<file path="src/rtl/jt900h_pkg.sv">
// Shared definitions for the jt900h multiplier: FSM encoding, length codes,
// negate-width codes and result extraction helpers.
package jt900h_pkg;

    typedef enum logic [1:0] {
        MUL_IDLE = 2'd0,
        MUL_RUN  = 2'd1,
        MUL_FIX  = 2'd2
    } mul_state_e;

    typedef enum logic [1:0] {
        NEG_W8  = 2'd0,
        NEG_W16 = 2'd1,
        NEG_W32 = 2'd2
    } neg_width_e;

    localparam logic       LEN_BYTE = 1'b0;
    localparam logic       LEN_WORD = 1'b1;
    localparam logic [3:0] CNT_BYTE = 4'd7;
    localparam logic [3:0] CNT_WORD = 4'd15;

    // A byte multiply stops after 8 shifts, leaving its 16-bit product at bits [23:8].
    function automatic logic [31:0] mul_result(input logic [31:0] am, input logic len);
        logic [31:0] r;
        if (len == LEN_WORD) begin
            r = am;
        end else begin
            r = {16'h0000, am[23:8]};
        end
        return r;
    endfunction

    function automatic logic mul_msb(input logic [31:0] p, input logic len);
        logic m;
        if (len == LEN_WORD) begin
            m = p[31];
        end else begin
            m = p[15];
        end
        return m;
    endfunction

endpackage

</file>
<file path="src/rtl/jt900h_mul_neg.sv">
// Conditional two's-complement negate of a 32-bit value within an 8/16/32-bit
// field; bits above the field are zeroed when negating.
module jt900h_mul_neg
    import jt900h_pkg::*;
(
    input  logic [31:0] val_i,
    input  logic        en_i,
    input  neg_width_e  width_i,
    output logic [31:0] val_o
);

    logic [31:0] neg_s;
    logic [31:0] res_s;

    // Negate and clip to the selected field width.
    always_comb begin
        neg_s = ~val_i + 32'd1;
        res_s = neg_s;
        case (width_i)
            NEG_W8:  res_s = {24'h000000, neg_s[7:0]};
            NEG_W16: res_s = {16'h0000, neg_s[15:0]};
            NEG_W32: res_s = neg_s;
            default: res_s = neg_s;
        endcase
        if (en_i) begin
            val_o = res_s;
        end else begin
            val_o = val_i;
        end
    end

endmodule

</file>
<file path="src/rtl/jt900h_mul.sv">
// Sequential shift-add multiplier for TLCS-900H MUL/MULS (8x8 and 16x16).
// Signed MULS support is built only when JT900H_MULS_EN is defined.
module jt900h_mul
    import jt900h_pkg::*;
(
    input  logic        clk,
    input  logic        rst_n,
    input  logic        cen,
    input  logic [15:0] op0,
    input  logic [15:0] op1,
    input  logic        len,
    input  logic        sgn,
    input  logic        start,
    output logic [31:0] prod,
    output logic        busy,
    output logic        done,
    output logic        z,
    output logic        s
);

    mul_state_e  state_q, state_d;
    logic [3:0]  cnt_q, cnt_d;
    logic [15:0] mcand_q, mcand_d;
    logic [32:0] am_q, am_d;
    logic [31:0] prod_q, prod_d;
    logic        busy_q, busy_d;
    logic        done_q, done_d;
    logic        z_q, z_d;
    logic        s_q, s_d;
    logic        len_q, len_d;

    logic [15:0] op0_ext, op1_ext;
    logic [31:0] op0_abs, op1_abs;
    logic        abs0_en, abs1_en;
    neg_width_e  opw;
    logic [16:0] sum17;
    logic [32:0] am_step;
    logic [31:0] res_run;
    logic        unused_abs_hi;

`ifdef JT900H_MULS_EN
    logic        sign_q, sign_d;
    logic        fix_q, fix_d;
    logic [31:0] fix_prod;
    neg_width_e  resw;

    assign abs0_en = sgn & ((len == LEN_WORD) ? op0[15] : op0[7]);
    assign abs1_en = sgn & ((len == LEN_WORD) ? op1[15] : op1[7]);
    assign resw    = (len_q == LEN_WORD) ? NEG_W32 : NEG_W16;

    jt900h_mul_neg u_neg_res (
        .val_i   (mul_result(am_q[31:0], len_q)),
        .en_i    (sign_q),
        .width_i (resw),
        .val_o   (fix_prod)
    );
`else
    logic unused_sgn;

    assign unused_sgn = sgn;
    assign abs0_en    = 1'b0;
    assign abs1_en    = 1'b0;
`endif

    assign op0_ext = (len == LEN_WORD) ? op0 : {8'h00, op0[7:0]};
    assign op1_ext = (len == LEN_WORD) ? op1 : {8'h00, op1[7:0]};
    assign opw     = (len == LEN_WORD) ? NEG_W16 : NEG_W8;

    jt900h_mul_neg u_neg_op0 (
        .val_i   ({16'h0000, op0_ext}),
        .en_i    (abs0_en),
        .width_i (opw),
        .val_o   (op0_abs)
    );

    jt900h_mul_neg u_neg_op1 (
        .val_i   ({16'h0000, op1_ext}),
        .en_i    (abs1_en),
        .width_i (opw),
        .val_o   (op1_abs)
    );

    assign unused_abs_hi = ^{op0_abs[31:16], op1_abs[31:16]};

    // One partial product: conditional add into the upper half, then shift right with carry.
    assign sum17   = am_q[32:16] + {1'b0, (am_q[0] ? mcand_q : 16'h0000)};
    assign am_step = {1'b0, sum17, am_q[15:1]};
    assign res_run = mul_result(am_step[31:0], len_q);

    // Next-state and datapath update; everything holds while cen is low.
    always_comb begin
        state_d = state_q;
        cnt_d   = cnt_q;
        mcand_d = mcand_q;
        am_d    = am_q;
        prod_d  = prod_q;
        busy_d  = busy_q;
        done_d  = done_q;
        z_d     = z_q;
        s_d     = s_q;
        len_d   = len_q;
`ifdef JT900H_MULS_EN
        sign_d  = sign_q;
        fix_d   = fix_q;
`endif
        if (cen) begin
            done_d = 1'b0;
            if (start) begin
                mcand_d = op0_abs[15:0];
                am_d    = {17'h00000, op1_abs[15:0]};
                cnt_d   = (len == LEN_WORD) ? CNT_WORD : CNT_BYTE;
                len_d   = len;
                prod_d  = 32'h00000000;
                busy_d  = 1'b1;
                state_d = MUL_RUN;
`ifdef JT900H_MULS_EN
                sign_d  = abs0_en ^ abs1_en;
                fix_d   = sgn;
`endif
            end else begin
                case (state_q)
                    MUL_IDLE: begin
                        state_d = MUL_IDLE;
                    end
                    MUL_RUN: begin
                        am_d = am_step;
                        if (cnt_q == 4'd0) begin
`ifdef JT900H_MULS_EN
                            if (fix_q) begin
                                state_d = MUL_FIX;
                            end else begin
                                prod_d  = res_run;
                                z_d     = (res_run == 32'h00000000);
                                s_d     = mul_msb(res_run, len_q);
                                done_d  = 1'b1;
                                busy_d  = 1'b0;
                                state_d = MUL_IDLE;
                            end
`else
                            prod_d  = res_run;
                            z_d     = (res_run == 32'h00000000);
                            s_d     = mul_msb(res_run, len_q);
                            done_d  = 1'b1;
                            busy_d  = 1'b0;
                            state_d = MUL_IDLE;
`endif
                        end else begin
                            cnt_d = cnt_q - 4'd1;
                        end
                    end
`ifdef JT900H_MULS_EN
                    MUL_FIX: begin
                        prod_d  = fix_prod;
                        z_d     = (fix_prod == 32'h00000000);
                        s_d     = mul_msb(fix_prod, len_q);
                        done_d  = 1'b1;
                        busy_d  = 1'b0;
                        state_d = MUL_IDLE;
                    end
`endif
                    default: begin
                        busy_d  = 1'b0;
                        state_d = MUL_IDLE;
                    end
                endcase
            end
        end else begin
            done_d = done_q;
        end
    end

    // State registers with synchronous active-low reset.
    always_ff @(posedge clk) begin
        if (!rst_n) begin
            state_q <= MUL_IDLE;
            cnt_q   <= 4'd0;
            mcand_q <= 16'h0000;
            am_q    <= 33'h000000000;
            prod_q  <= 32'h00000000;
            busy_q  <= 1'b0;
            done_q  <= 1'b0;
            z_q     <= 1'b0;
            s_q     <= 1'b0;
            len_q   <= LEN_BYTE;
`ifdef JT900H_MULS_EN
            sign_q  <= 1'b0;
            fix_q   <= 1'b0;
`endif
        end else begin
            state_q <= state_d;
            cnt_q   <= cnt_d;
            mcand_q <= mcand_d;
            am_q    <= am_d;
            prod_q  <= prod_d;
            busy_q  <= busy_d;
            done_q  <= done_d;
            z_q     <= z_d;
            s_q     <= s_d;
            len_q   <= len_d;
`ifdef JT900H_MULS_EN
            sign_q  <= sign_d;
            fix_q   <= fix_d;
`endif
        end
    end

    assign prod = prod_q;
    assign busy = busy_q;
    assign done = done_q;
    assign z    = z_q;
    assign s    = s_q;

endmodule

</file>
<file path="config.mk">
export PLATFORM = ihp-sg13g2
export DESIGN_NAME = jt900h_mul
export DESIGN_NICKNAME = d
export VERILOG_FILES = /design/src/rtl/jt900h_pkg.sv /design/src/rtl/jt900h_mul_neg.sv /design/src/rtl/jt900h_mul.sv
export SDC_FILE = /design/constraint.sdc
export NUM_CORES = 1
export LEC_CHECK = 0
export BUFFER_PORTS_ARGS = -buffer_cell sg13g2_buf_4
export CAP_MARGIN = 10
export CORE_UTILIZATION = 40
export CTS_BUF_LIST = sg13g2_buf_8
export DETAILED_ROUTE_END_ITERATION = 12
export PLACE_DENSITY_LB_ADDON = 0.1
export SETUP_SLACK_MARGIN = 0.2
export SYNTH_ARGS = -nofsm -noshare
export SYNTH_HDL_FRONTEND = slang
export SYNTH_SLANG_ARGS = --single-unit
</file>
<file path="constraint.sdc">
create_clock -name clk -period 2.1 [get_ports clk]
set_input_delay 0.63 -clock clk [delete_from_list [all_inputs] [get_ports clk]]
set_output_delay 0.63 -clock clk [all_outputs]
set_load 0.02 [all_outputs]
</file>
Word level (Yosys, flattened, before mapping)
Cells that the tools add are included.

Logic and storage cells: 52. Output and inout port bits: 36. Flip-flop bits (word level): 92.

Equality and inequality tests: 4. Bitwise logic cells: 1. $add $sub $neg: 2. Reductions and logical operators: 12. Muxes and demuxes: 23.

Operator list (count): $mux 32 (4); $mux 33 (2); $mux 16 (3); $logic_not 32->1 (1); $add 17x16->17 (1); $mux 4 (4); $reduce_and 3->1 (3); $mux 1 (6); $mux 2 (3); $reduce_and 2->1 (3); $logic_not 4->1 (1); $ne 2x2->1 const B (2); $reduce_and 4->1 (1); $reduce_bool 2->1 (2); $sub 4x1->4 const B (1); $ne 3x3->1 const B (1); $eq 2x1->1 const B (1); $logic_not 2->1 (1); $pmux 1 s2 (1); $not 1->1 (1).

Logic depth before layout (Yosys ltp)
Gate-level depths: netlist of run 1.

Depth in word-level cells: 6. Gate-level depth with buffers: 14. Mapped depth without buffers: 10.

By module
Synthesis of run 1 repeated with hierarchy kept, for this count alone.

Cells, all modules: 1070. Area total of the unflattened synthesis: 13958.0 µm².

Modules (own cells, without submodules): jt900h_mul (area an instance 10790.0 µm², times used 1, cells each 760); jt900h_mul_neg (area an instance 1584.0 µm², times used 2, cells each 155).

Least setup slack after synthesis of run 1
Ideal clock, no wire load.

Path kind: input to register. Start: in start. End: reg z_q (netlist: z). Stages on the path: 14. Buffers on the path: 4. Path slack: -51 ps. Arrival: 2022 ps. Required time: 1971 ps. Path through: buf_4 > o21ai_1 > buf_4 > nor2_1 > buf_4 > and2_1 > buf_2 > nand3_1 > nor4_2 > nand4_1 > a221oi_1 > and4_1 > nand4_1 > o21ai_1.

Longest elaborated chain between the ends: 2.

RTL lines: start, declared (RTL line jt900h_mul.sv:13) `input logic start,`; $not 1->1 (no line); $reduce_and 4->1 (no line); end signal, assigned (RTL line jt900h_mul.sv:197) `z_q <= z_d;`; end, declared (RTL line jt900h_mul.sv:28) `logic z_q, z_d;`.

No other way between the ends. A chain may end at the register's enable or synchronous reset.

Final worst setup path of run 1
Start: reg am_q[0]. End: reg prod_q[29] (netlist: prod[29]).

Longest elaborated chain between the ends: 6.

RTL lines: start, declared (RTL line jt900h_mul.sv:24) `logic [32:0] am_q, am_d;`; start signal, assigned (RTL line jt900h_mul.sv:193) `am_q <= am_d;`; $mux 16 (RTL line jt900h_mul.sv:86) `assign sum17 = am_q[32:16] + {1'b0, (am_q[0] ? mcand_q : 16'h0000)};`; $add 17x16->17 (RTL line jt900h_mul.sv:86); $mux 32 (RTL line jt900h_pkg.sv:25) `if (len == LEN_WORD) begin`; $mux 32 (RTL line jt900h_mul.sv:127) `if (cnt_q == 4'd0) begin`; $mux 32 (RTL line jt900h_mul.sv:121) `case (state_q)`; $mux 32 (RTL line jt900h_mul.sv:108) `if (start) begin`; end signal, assigned (RTL line jt900h_mul.sv:194) `prod_q <= prod_d;`; end, declared (RTL line jt900h_mul.sv:25) `logic [31:0] prod_q, prod_d;`.

No other way between the ends. The select of a mux whose other input is x is not followed.

==> summary.txt, run 1 <==
status: complete, but fails checks
violated checks: max-fanout violations
kind of end point of the critical path: flip-flop
total grt overflow: 0
Slew headroom: 0.876
minimum clock period: 2010 ps
Fin Setup TNS: 0 ps
Horiz. Die Dim: 197 um
Placed Instances: 891
FF-to-FF Start: am_q[0]$_SDFFE_PN0P_
Total Wirelength: 24.3 mm
max-cap violation count: 0
count of final max-slew check failures: 0
Reg clk slew, reported paths: 30 ps
CTS Buf Count: 17
Worst path top cell family by delay: simple AND/OR/NAND/NOR gates
FF-to-FF path depth: 15
Leakage Power: 843 nW
# hold bufs at CTS: 0
drt pass-1 iters: 5
# DRC: 0
Synth-to-Final Area Change: 23.7%
register bit total from synthesis: 90
share of post-route cells with drive strength above 1: 0.139
worst hold-check path type: reg2reg
Reg2Reg Setup Slack: 90 ps
Tot Pwr: 0.00375 W
largest net degree at the start of global routing: 17
Mapped Cells: 706
Setup Crit Path Kind: reg2reg
Final period util: 0.958
CP max stage cell: or4_1
Rows: 42
critical-path maximum fanout: 7
critical-path cell list: buf_8 > inv_8 > a221oi_1 > nand2_2 > or4_1 > a21o_1 > a21oi_2 > nand3_1 > buf_1 > buf_1 > buf_1 > buf_1 > and2_2 > a22oi_1 > nor2_1
Initial DRC Count: 276
remaining antenna violation count: 0
vias after detailed routing: 5,641
synth warn: 1
final core utilization: 0.506
CTS tree: built
P per Cell Area: 290 nW/um^2
Worst EP arrival: 2130 ps
Via density: 5.98
WP data required: 2220 ps
RSZ-0062 raised after global routing: yes
gpl congestion: 0.495
CP max stage delay: 280 ps
CP dominant cell by count: buf_1
wire per inst: 25.8 um
Post-DP HPWL: 18.8 mm
clock buffer depth: 2
gr usage total: 0.0852
Worst setup SP type: flip-flop
hold path start: prod[15]$_SDFFE_PN0P_
initial core utilization: 0.409
Hold Path Stages: 2
CP bufs+invs: 6
ANT cells: 0
syn_area_per_cell: 14.8 sq um
Tap Count: 0
H-tree depth: 4
WHS Endpoint: prod[15]$_SDFFE_PN0P_
I/O pin count: 74
hold slack: 302 ps
Clock Root Buffer: buf_8
Fin. Hold Viols: 0
library cells used by synthesis: 36
global-route wire length before repair: 37.7 mm
nets@finish: 977
Layout Cells excl Fill: 943
CTS Sinks: 90
die area: 38,600 sq um
synthesized cell area: 10,400 sq um
chip height: 197 um
FF-to-FF End: prod[29]$_SDFFE_PN0P_
input/output buffers: 72
post-synthesis sequential area ratio: 0.423
core area: 25,500 sq um
fmax: 497 MHz
worst-skew pair later-pin latency: 240 ps
peak supply drop: 4.61 mV
Worst Skew: 10.7 ps
worst slew pin tran: 312 ps
pins over their fanout limit: 1
# setup viols final: 0
antenna violations before repair: 0
number of global-route vias before repair: 5,660
==> cells by family after synthesis <==
group	after synthesis	share of synthesized area
buf+inv	94	0.0789
other cells	1	0.000696
flops	90	0.423
xor+xnor	28	0.0390
simple gates	292	0.244
mux	20	0.0348
compound gates	181	0.180
==> what timing repair did <==
action | CTS | global route
resized for setup | 19 | 13
pin swaps | 12 | 23
setup buffers | 15 | 14
endpoints found under the setup margin | 12 | 17
==> cells in the final DEF, fill, tap and decap left out, types with 9 or more instances in the layout <==
| cell type | n |
|---|---|
| a22oi_1 | 53 |
| and2_1 | 11 |
| buf_8 | 19 |
| nand4_1 | 9 |
| nand2_1 | 81 |
| a221oi_1 | 16 |
| dfrbpq_1 | 83 |
| inv_1 | 25 |
| xnor2_1 | 19 |
| nor2_1 | 76 |
| mux2_1 | 20 |
| buf_4 | 72 |
| o21ai_1 | 41 |
| or2_1 | 9 |
| and4_1 | 9 |
| a21oi_1 | 56 |
| buf_1 | 116 |
| nor3_1 | 15 |
| a21o_1 | 12 |
| nand3_1 | 31 |
| tiehi | 90 |
| buf_2 | 9 |
| xor2_1 | 9 |
==> cell usage after synthesis <==
cell type / instances / area share
a21o_1: 13 / 0.016
a21oi_1: 56 / 0.049
a21oi_2: 2 / 0.0028
a221oi_1: 16 / 0.022
a22oi_1: 53 / 0.055
and2_1: 12 / 0.010
and3_1: 7 / 0.0085
and4_1: 9 / 0.013
buf_1: 47 / 0.033
buf_2: 14 / 0.012
buf_4: 8 / 0.011
buf_8: 5 / 0.011
dfrbpq_1: 90 / 0.42
inv_1: 19 / 0.0099
inv_8: 1 / 0.0017
mux2_1: 20 / 0.035
nand2_1: 83 / 0.058
nand2_2: 3 / 0.0031
nand2b_1: 5 / 0.0043
nand3_1: 31 / 0.027
nand3b_1: 3 / 0.0037
nand4_1: 9 / 0.0094
nor2_1: 77 / 0.054
nor2b_1: 8 / 0.0070
nor2b_2: 1 / 0.0012
nor3_1: 17 / 0.015
nor3_2: 1 / 0.0016
nor4_1: 10 / 0.010
nor4_2: 2 / 0.0042
o21ai_1: 41 / 0.036
or2_1: 9 / 0.0078
or3_1: 2 / 0.0024
or4_1: 3 / 0.0042
tiehi: 1 / 0.00070
xnor2_1: 19 / 0.026
xor2_1: 9 / 0.013
==> how the worst max path moves through the flow <==
stage	start	to	depth (start not counted)	slack, ps
2_1_floorplan	start	z$_SDFFE_PN0P_	14	30
3_3_place_gp	start	z$_SDFFE_PN0P_	11	20
3_5_place_dp	start	z$_SDFFE_PN0P_	11	-60
4_1_cts	am_q[0]$_SDFFE_PN0P_	z$_SDFFE_PN0P_	11	150
5_1_grt	am_q[0]$_SDFFE_PN0P_	z$_SDFFE_PN0P_	12	-50
6_report	am_q[0]$_SDFFE_PN0P_	prod[29]$_SDFFE_PN0P_	15	90
==> registers in the layout, summed over array words and instances, names as in the netlist <==
signal and count:
cnt_q 4, done 1, mcand_q 16, prod 32, busy 1, s 1
len_q 1, z 1, am_q 32, state_q 1
==> tightest hold or removal path, stage by stage, from the launching register on <==
cell and delay [ps]:
dfrbpq_1 180, nand2_1 40, a21oi_1 50
==> where the power goes <==
part	switching [W]	internal (W)
clock	0.000463	0.000598
combinational	0.000172	0.000120
sequential	0.0000309	0.00237
total	0.000666	0.00308
==> through the flow <==
| step | setup WS [ps] | cell area, sq um |
|---|---|---|
| after global placement | 16.4 | 12100 |
| final | 88.7 | 12900 |
| after floorplan | 31.5 | 11100 |
| after global routing | -51.9 | 12900 |
| after detailed placement | -58.4 | 12100 |
| after CTS | 150 | 12700 |
==> per-layer routing <==
layer | track usage | vias up | routed length [um]
Metal5 | 0 | - | 13
Metal4 | 0.00471 | 3 | 1010
Metal3 | 0.128 | 157 | 10100
Metal2 | 0.219 | 2545 | 13100
Metal1 | - | 2936 | -
==> layout make-up <==
| class | count | area, sq um |
|---|---|---|
| clock inverters | 6 | 32.7 |
| inverters | 20 | 122 |
| flip-flops and latches | 90 | 4420 |
| tie cells | 90 | 653 |
| clock buffers | 17 | 401 |
| repair buffers | 199 | 2020 |
| fillers | 1538 | 12600 |
| multi-input cells | 521 | 5270 |
Power figures use the tool's default switching activity.
==> run 2, diff against run 1 <==
CORE_MARGIN = 25   (was not set)
CTS_BUF_LIST = not set   (was sg13g2_buf_8)
==> summary.txt, run 2 (synthesis results as in run 1) <==
status: complete, but fails checks
violated checks: max-fanout violations
CTS Sinks: 90
core area: 25,500 sq um
count of final max-slew check failures: 0
# hold bufs at CTS: 0
nets@finish: 977
vias after detailed routing: 5,617
max-cap violation count: 0
Int Power: 0.00364 W
Sw Pwr: 0.000752 W
chip height: 212 um
worst slew pin tran: 384 ps
Worst setup SP type: flip-flop
global-route wire length before repair: 37.5 mm
RSZ-0062 raised after global routing: yes
Tot Pwr: 0.00439 W
Metal3 wire len: 10.6 mm
critical-path maximum fanout: 7
WHS Endpoint: prod[15]$_SDFFE_PN0P_
clock buffer depth: 2
input/output buffers: 72
CTS tree: built
ANT cells: 0
most common cell after layout, fill and taps aside: buf_1
Clock Root Buffer: buf_8
FF-to-FF path depth: 11
minimum clock period: 1980 ps
gpl congestion: 0.506
Rows: 42
fmax: 506 MHz
remaining antenna violation count: 0
# setup viols final: 0
FF-to-FF End: z$_SDFFE_PN0P_
Horiz. Die Dim: 212 um
Post-DP HPWL: 19.4 mm
Layout Cells excl Fill: 943
Metal2 wire length: 13.1 mm
final core utilization: 0.522
Setup Crit Path Kind: reg2reg
most frequent cells in the layout: buf_1, tiehi, dfrbpq_1
initial core utilization: 0.409
Final period util: 0.941
Worst Skew: 13.6 ps
CTS Buf Count: 17
Clock power frac: 0.387
antenna violations before repair: 0
largest net degree at the start of global routing: 17
fill count: 1,508
drt pass-1 iters: 4
pins over their fanout limit: 1
wire per inst: 26.2 um
WL Metal4: 964 um
sequential power share: 0.545
Tap Count: 0
H-tree depth: 4
kind of end point of the critical path: flip-flop
hold path start: prod[15]$_SDFFE_PN0P_
Via density: 5.96
Place WS: 8.87 ps
Slew headroom: 0.847
share of post-route cells with drive strength above 1: 0.148
Fin. Hold Viols: 0
Fin Setup TNS: 0 ps
Worst EP arrival: 2150 ps
combinational group share of total power: 0.067
Hold Path Stages: 2
Sw Share: 0.171
Initial DRC Count: 266
WP data required: 2270 ps
I/O pin count: 74
Placed Instances: 891
total grt overflow: 0
setup ws final: 124 ps
# DRC: 0
gr usage total: 0.0728
Total Wirelength: 24.7 mm
P per Cell Area: 330 nW/um^2
peak supply drop: 3.38 mV
Reg clk slew, reported paths: 30 ps
Leakage Power: 832 nW
Reg2Reg Setup Slack: 120 ps
worst-skew pair later-pin latency: 310 ps
number of global-route vias before repair: 5,604
die area: 44,700 sq um
FF-to-FF Start: mcand_q[7]$_SDFFE_PN0P_
Synth-to-Final Area Change: 27.6%
worst hold-check path type: reg2reg
==> run 2: worst max-delay path by stage <==
stage	start	to	slack, ps
6_report	mcand_q[7]$_SDFFE_PN0P_	z$_SDFFE_PN0P_	120
5_1_grt	mcand_q[7]$_SDFFE_PN0P_	z$_SDFFE_PN0P_	-20
4_1_cts	am_q[0]$_SDFFE_PN0P_	z$_SDFFE_PN0P_	200
3_5_place_dp	start	z$_SDFFE_PN0P_	9
3_3_place_gp	start	z$_SDFFE_PN0P_	30
2_1_floorplan	start	z$_SDFFE_PN0P_	30
==> run 2: timing repair <==
action	CTS	global route
cloned	0	0
resized for setup	11	27
pin swaps	20	32
setup buffers	11	18
endpoints found under the setup margin	3	15
==> run 2: metrics by stage <==
stage / hold slack (ps) / area [sq um]
2_1_floorplan: 283 / 11100
3_3_place_gp: 290 / 12200
3_5_place_dp: 295 / 12200
4_1_cts: 304 / 13100
5_1_grt: 329 / 13300
6_report: 301 / 13300
==> run 2: critical path, cell delays in order (launching register included) <==
cell	delay (ps)
dfrbpq_1	270
xor2_1	160
nand4_1	140
and3_1	120
or4_1	260
buf_2	110
a21oi_2	80
a221oi_1	110
a21o_1	150
a221oi_1	180
nand4_1	160
o21ai_1	110
==> run 2: cell type report <==
class	instances	area [sq um]	area share
tie cells	90	653	0.0491
repair buffers	199	2060	0.155
multi-input cells	521	5280	0.397
clock inverters	6	32.7	0.00245
flip-flops and latches	90	4420	0.332
clock buffers	17	749	0.0563
inverters	20	122	0.00913
==> run 2: power groups by stage <==
stage	Clock [W]	Combinational, W	Sequential, W
finish	0.00170	0.000294	0.00240
floorplan	0	0.000185	0.00240
detailed placement	0	0.000283	0.00242
global route	0.00181	0.000327	0.00240
global placement	0	0.000278	0.00241
CTS	0.00173	0.000287	0.00240
==> run 2: per-layer routing <==
| layer | vias to the layer above | GRT usage | part of all wire |
|---|---|---|---|
| Metal2 | 2530 | 0.182 | 0.53 |
| Metal1 | 2933 | - | - |
| Metal4 | 2 | 0.00274 | 0.039 |
| Metal5 | - | 0 | 0.000041 |
| Metal3 | 152 | 0.114 | 0.43 |
==> run 3, diff against run 2 <==
CORE_MARGIN = 20   (was 25)
RECOVER_POWER = 25   (was not set)
==> summary.txt, run 3 (synthesis results as in run 1) <==
FF-to-FF Start: am_q[0]$_SDFFE_PN0P_
pins over their fanout limit: 1
Tap Count: 0
H-tree depth: 4
peak supply drop: 5.45 mV
core area: 25,600 sq um
setup ws final: 190 ps
area of the multi-input gates: 5270 sq um
Layout Cells excl Fill: 944
ANT cells: 0
FF-to-FF End: z$_SDFFE_PN0P_
Clock Root Buffer: buf_8
Worst setup SP type: input pin
critical-path cell list: dlygate4sd2_1 > o21ai_1 > nor2_2 > and2_1 > nand3_1 > nor4_2 > nand4_1 > a221oi_1 > and4_1 > nand4_1 > o21ai_1
largest net degree at the start of global routing: 17
worst hold-check path type: reg2reg
RSZ-0062 raised after global routing: yes
Clock power frac: 0.388
Via density: 5.98
Sw Pwr: 0.000754 W
final core utilization: 0.512
remaining antenna violation count: 0
P per Cell Area: 335 nW/um^2
Place WS: -54.7 ps
CP max stage cell: and4_1
vias after detailed routing: 5,646
total grt overflow: 0
nets@finish: 978
FF/Latch Area: 4430 sq um
CTS Sinks: 90
Sw Share: 0.172
Setup Crit Path Kind: in2reg
kind of end point of the critical path: flip-flop
Tot Pwr: 0.00439 W
CTS tree: built
Fin Setup TNS: 0 ps
Worst Skew: 14.4 ps
worst-skew pair later-pin latency: 310 ps
CTS Buf Count: 17
CP max stage delay: 190 ps
initial core utilization: 0.408
worst slew pin tran: 258 ps
Reg clk slew, reported paths: 30 ps
chip height: 202 um
minimum clock period: 1910 ps
Highest Signal Layer: Metal5
sequential power share: 0.546
combinational group share of total power: 0.067
Synth-to-Final Area Change: 25.7%
Worst EP arrival: 2080 ps
Total Wirelength: 24.2 mm
Setup crit start: start
violated checks: max-fanout violations
WL Metal4: 899 um
number of global-route vias before repair: 5,693
count of final max-slew check failures: 0
Reg2Reg Setup Slack: 190 ps
fmax: 524 MHz
Post-DP HPWL: 19.1 mm
die area: 40,600 sq um
FF-to-FF path depth: 12
max-cap violation count: 0
Metal3 wire len: 10.5 mm
gr usage total: 0.0816
gpl congestion: 0.519
Rows: 42
WP data required: 2270 ps
Fin. Hold Viols: 0
crit path to: z$_SDFFE_PN0P_
# DRC: 0
Horiz. Die Dim: 202 um
Final period util: 0.909
drt pass-1 iters: 4
share of post-route cells with drive strength above 1: 0.117
most common cell after layout, fill and taps aside: buf_1
Initial DRC Count: 281
input/output buffers: 72
fill count: 1,516
Leakage Power: 842 nW
most frequent cells in the layout: buf_1, tiehi, nand2_1
global-route wire length before repair: 37.7 mm
Metal2 wire length: 12.8 mm
critical-path maximum fanout: 2
# setup viols final: 0
I/O pin count: 74
Placed Instances: 903
status: complete, but fails checks
wire per inst: 25.6 um
Int Power: 0.00364 W
antenna violations before repair: 0
Slew headroom: 0.897
clock buffer depth: 2
[run 3: cell count changes in the layout (fill, tap and decap cells not counted), moves of 2 or more]
| cell | delta |
|---|---|
| a21oi_1 | +2 |
| nand2_1 | -2 |
| nor3_2 | -2 |
| buf_1 | +31 |
| nor3_1 | +2 |
| nand2_2 | +2 |
| buf_4 | -28 |
| dfrbpq_1 | -4 |
| dfrbpq_2 | +4 |
| a21oi_2 | -2 |
| buf_2 | -3 |
[run 3: power groups by stage]
stage	clock [W]	combinational, W	sequential (W)
3_3_place_gp	0	0.000282	0.00241
3_5_place_dp	0	0.000285	0.00242
2_1_floorplan	0	0.000185	0.00240
4_1_cts	0.00174	0.000289	0.00240
6_report	0.00170	0.000292	0.00240
5_1_grt	0.00181	0.000326	0.00240
[run 3: area by class of cell]
| cell class | instances | area share |
|---|---|---|
| Clock buffer | 17 | 0.0571 |
| Clock inverter | 6 | 0.00249 |
| Inverter | 20 | 0.00927 |
| Multi-Input combinational cell | 521 | 0.402 |
| Sequential cell | 90 | 0.338 |
| Tie cell | 90 | 0.0498 |
| Timing Repair Buffer | 200 | 0.142 |
[run 3: metrics by stage]
stage	hold WS, ps	cell area, sq um
floorplan	283	11100
global placement	293	12300
detailed placement	298	12300
CTS	307	13200
global route	323	13100
finish	301	13100
[run 3: what timing repair did]
action | in CTS | in global routing
pin swaps | 17 | 25
setup buffers | 8 | 10
resized for setup | 18 | 16
endpoints found under the setup margin | 5 | 20
hold buffers | 0 | 0
[run 3: worst min-delay path by stage]
stage          slack [ps]               endpoint  cells after the start                   from
2_1_floorplan         280   am_q[7]$_SDFFE_PN0P_                      2   am_q[7]$_SDFFE_PN0P_
3_3_place_gp          290  prod[31]$_SDFFE_PN0P_                      2  prod[31]$_SDFFE_PN0P_
3_5_place_dp          300  prod[15]$_SDFFE_PN0P_                      2  prod[15]$_SDFFE_PN0P_
4_1_cts               310  prod[30]$_SDFFE_PN0P_                      2  prod[30]$_SDFFE_PN0P_
5_1_grt               320  prod[31]$_SDFFE_PN0P_                      2  prod[31]$_SDFFE_PN0P_
6_report              300  prod[31]$_SDFFE_PN0P_                      2  prod[31]$_SDFFE_PN0P_
[run 3: critical path, delay by kind of cell]
kind / cells / cell delay, ps
simple gates: 7 / 920
compound gates: 3 / 340
buf+inv: 1 / 180
[run 3: per-layer routing]
layer	vias to the layer above	GRT usage
Metal2	2560	0.207
Metal5	-	0
Metal1	2929	-
Metal4	2	0.00375
Metal3	155	0.125
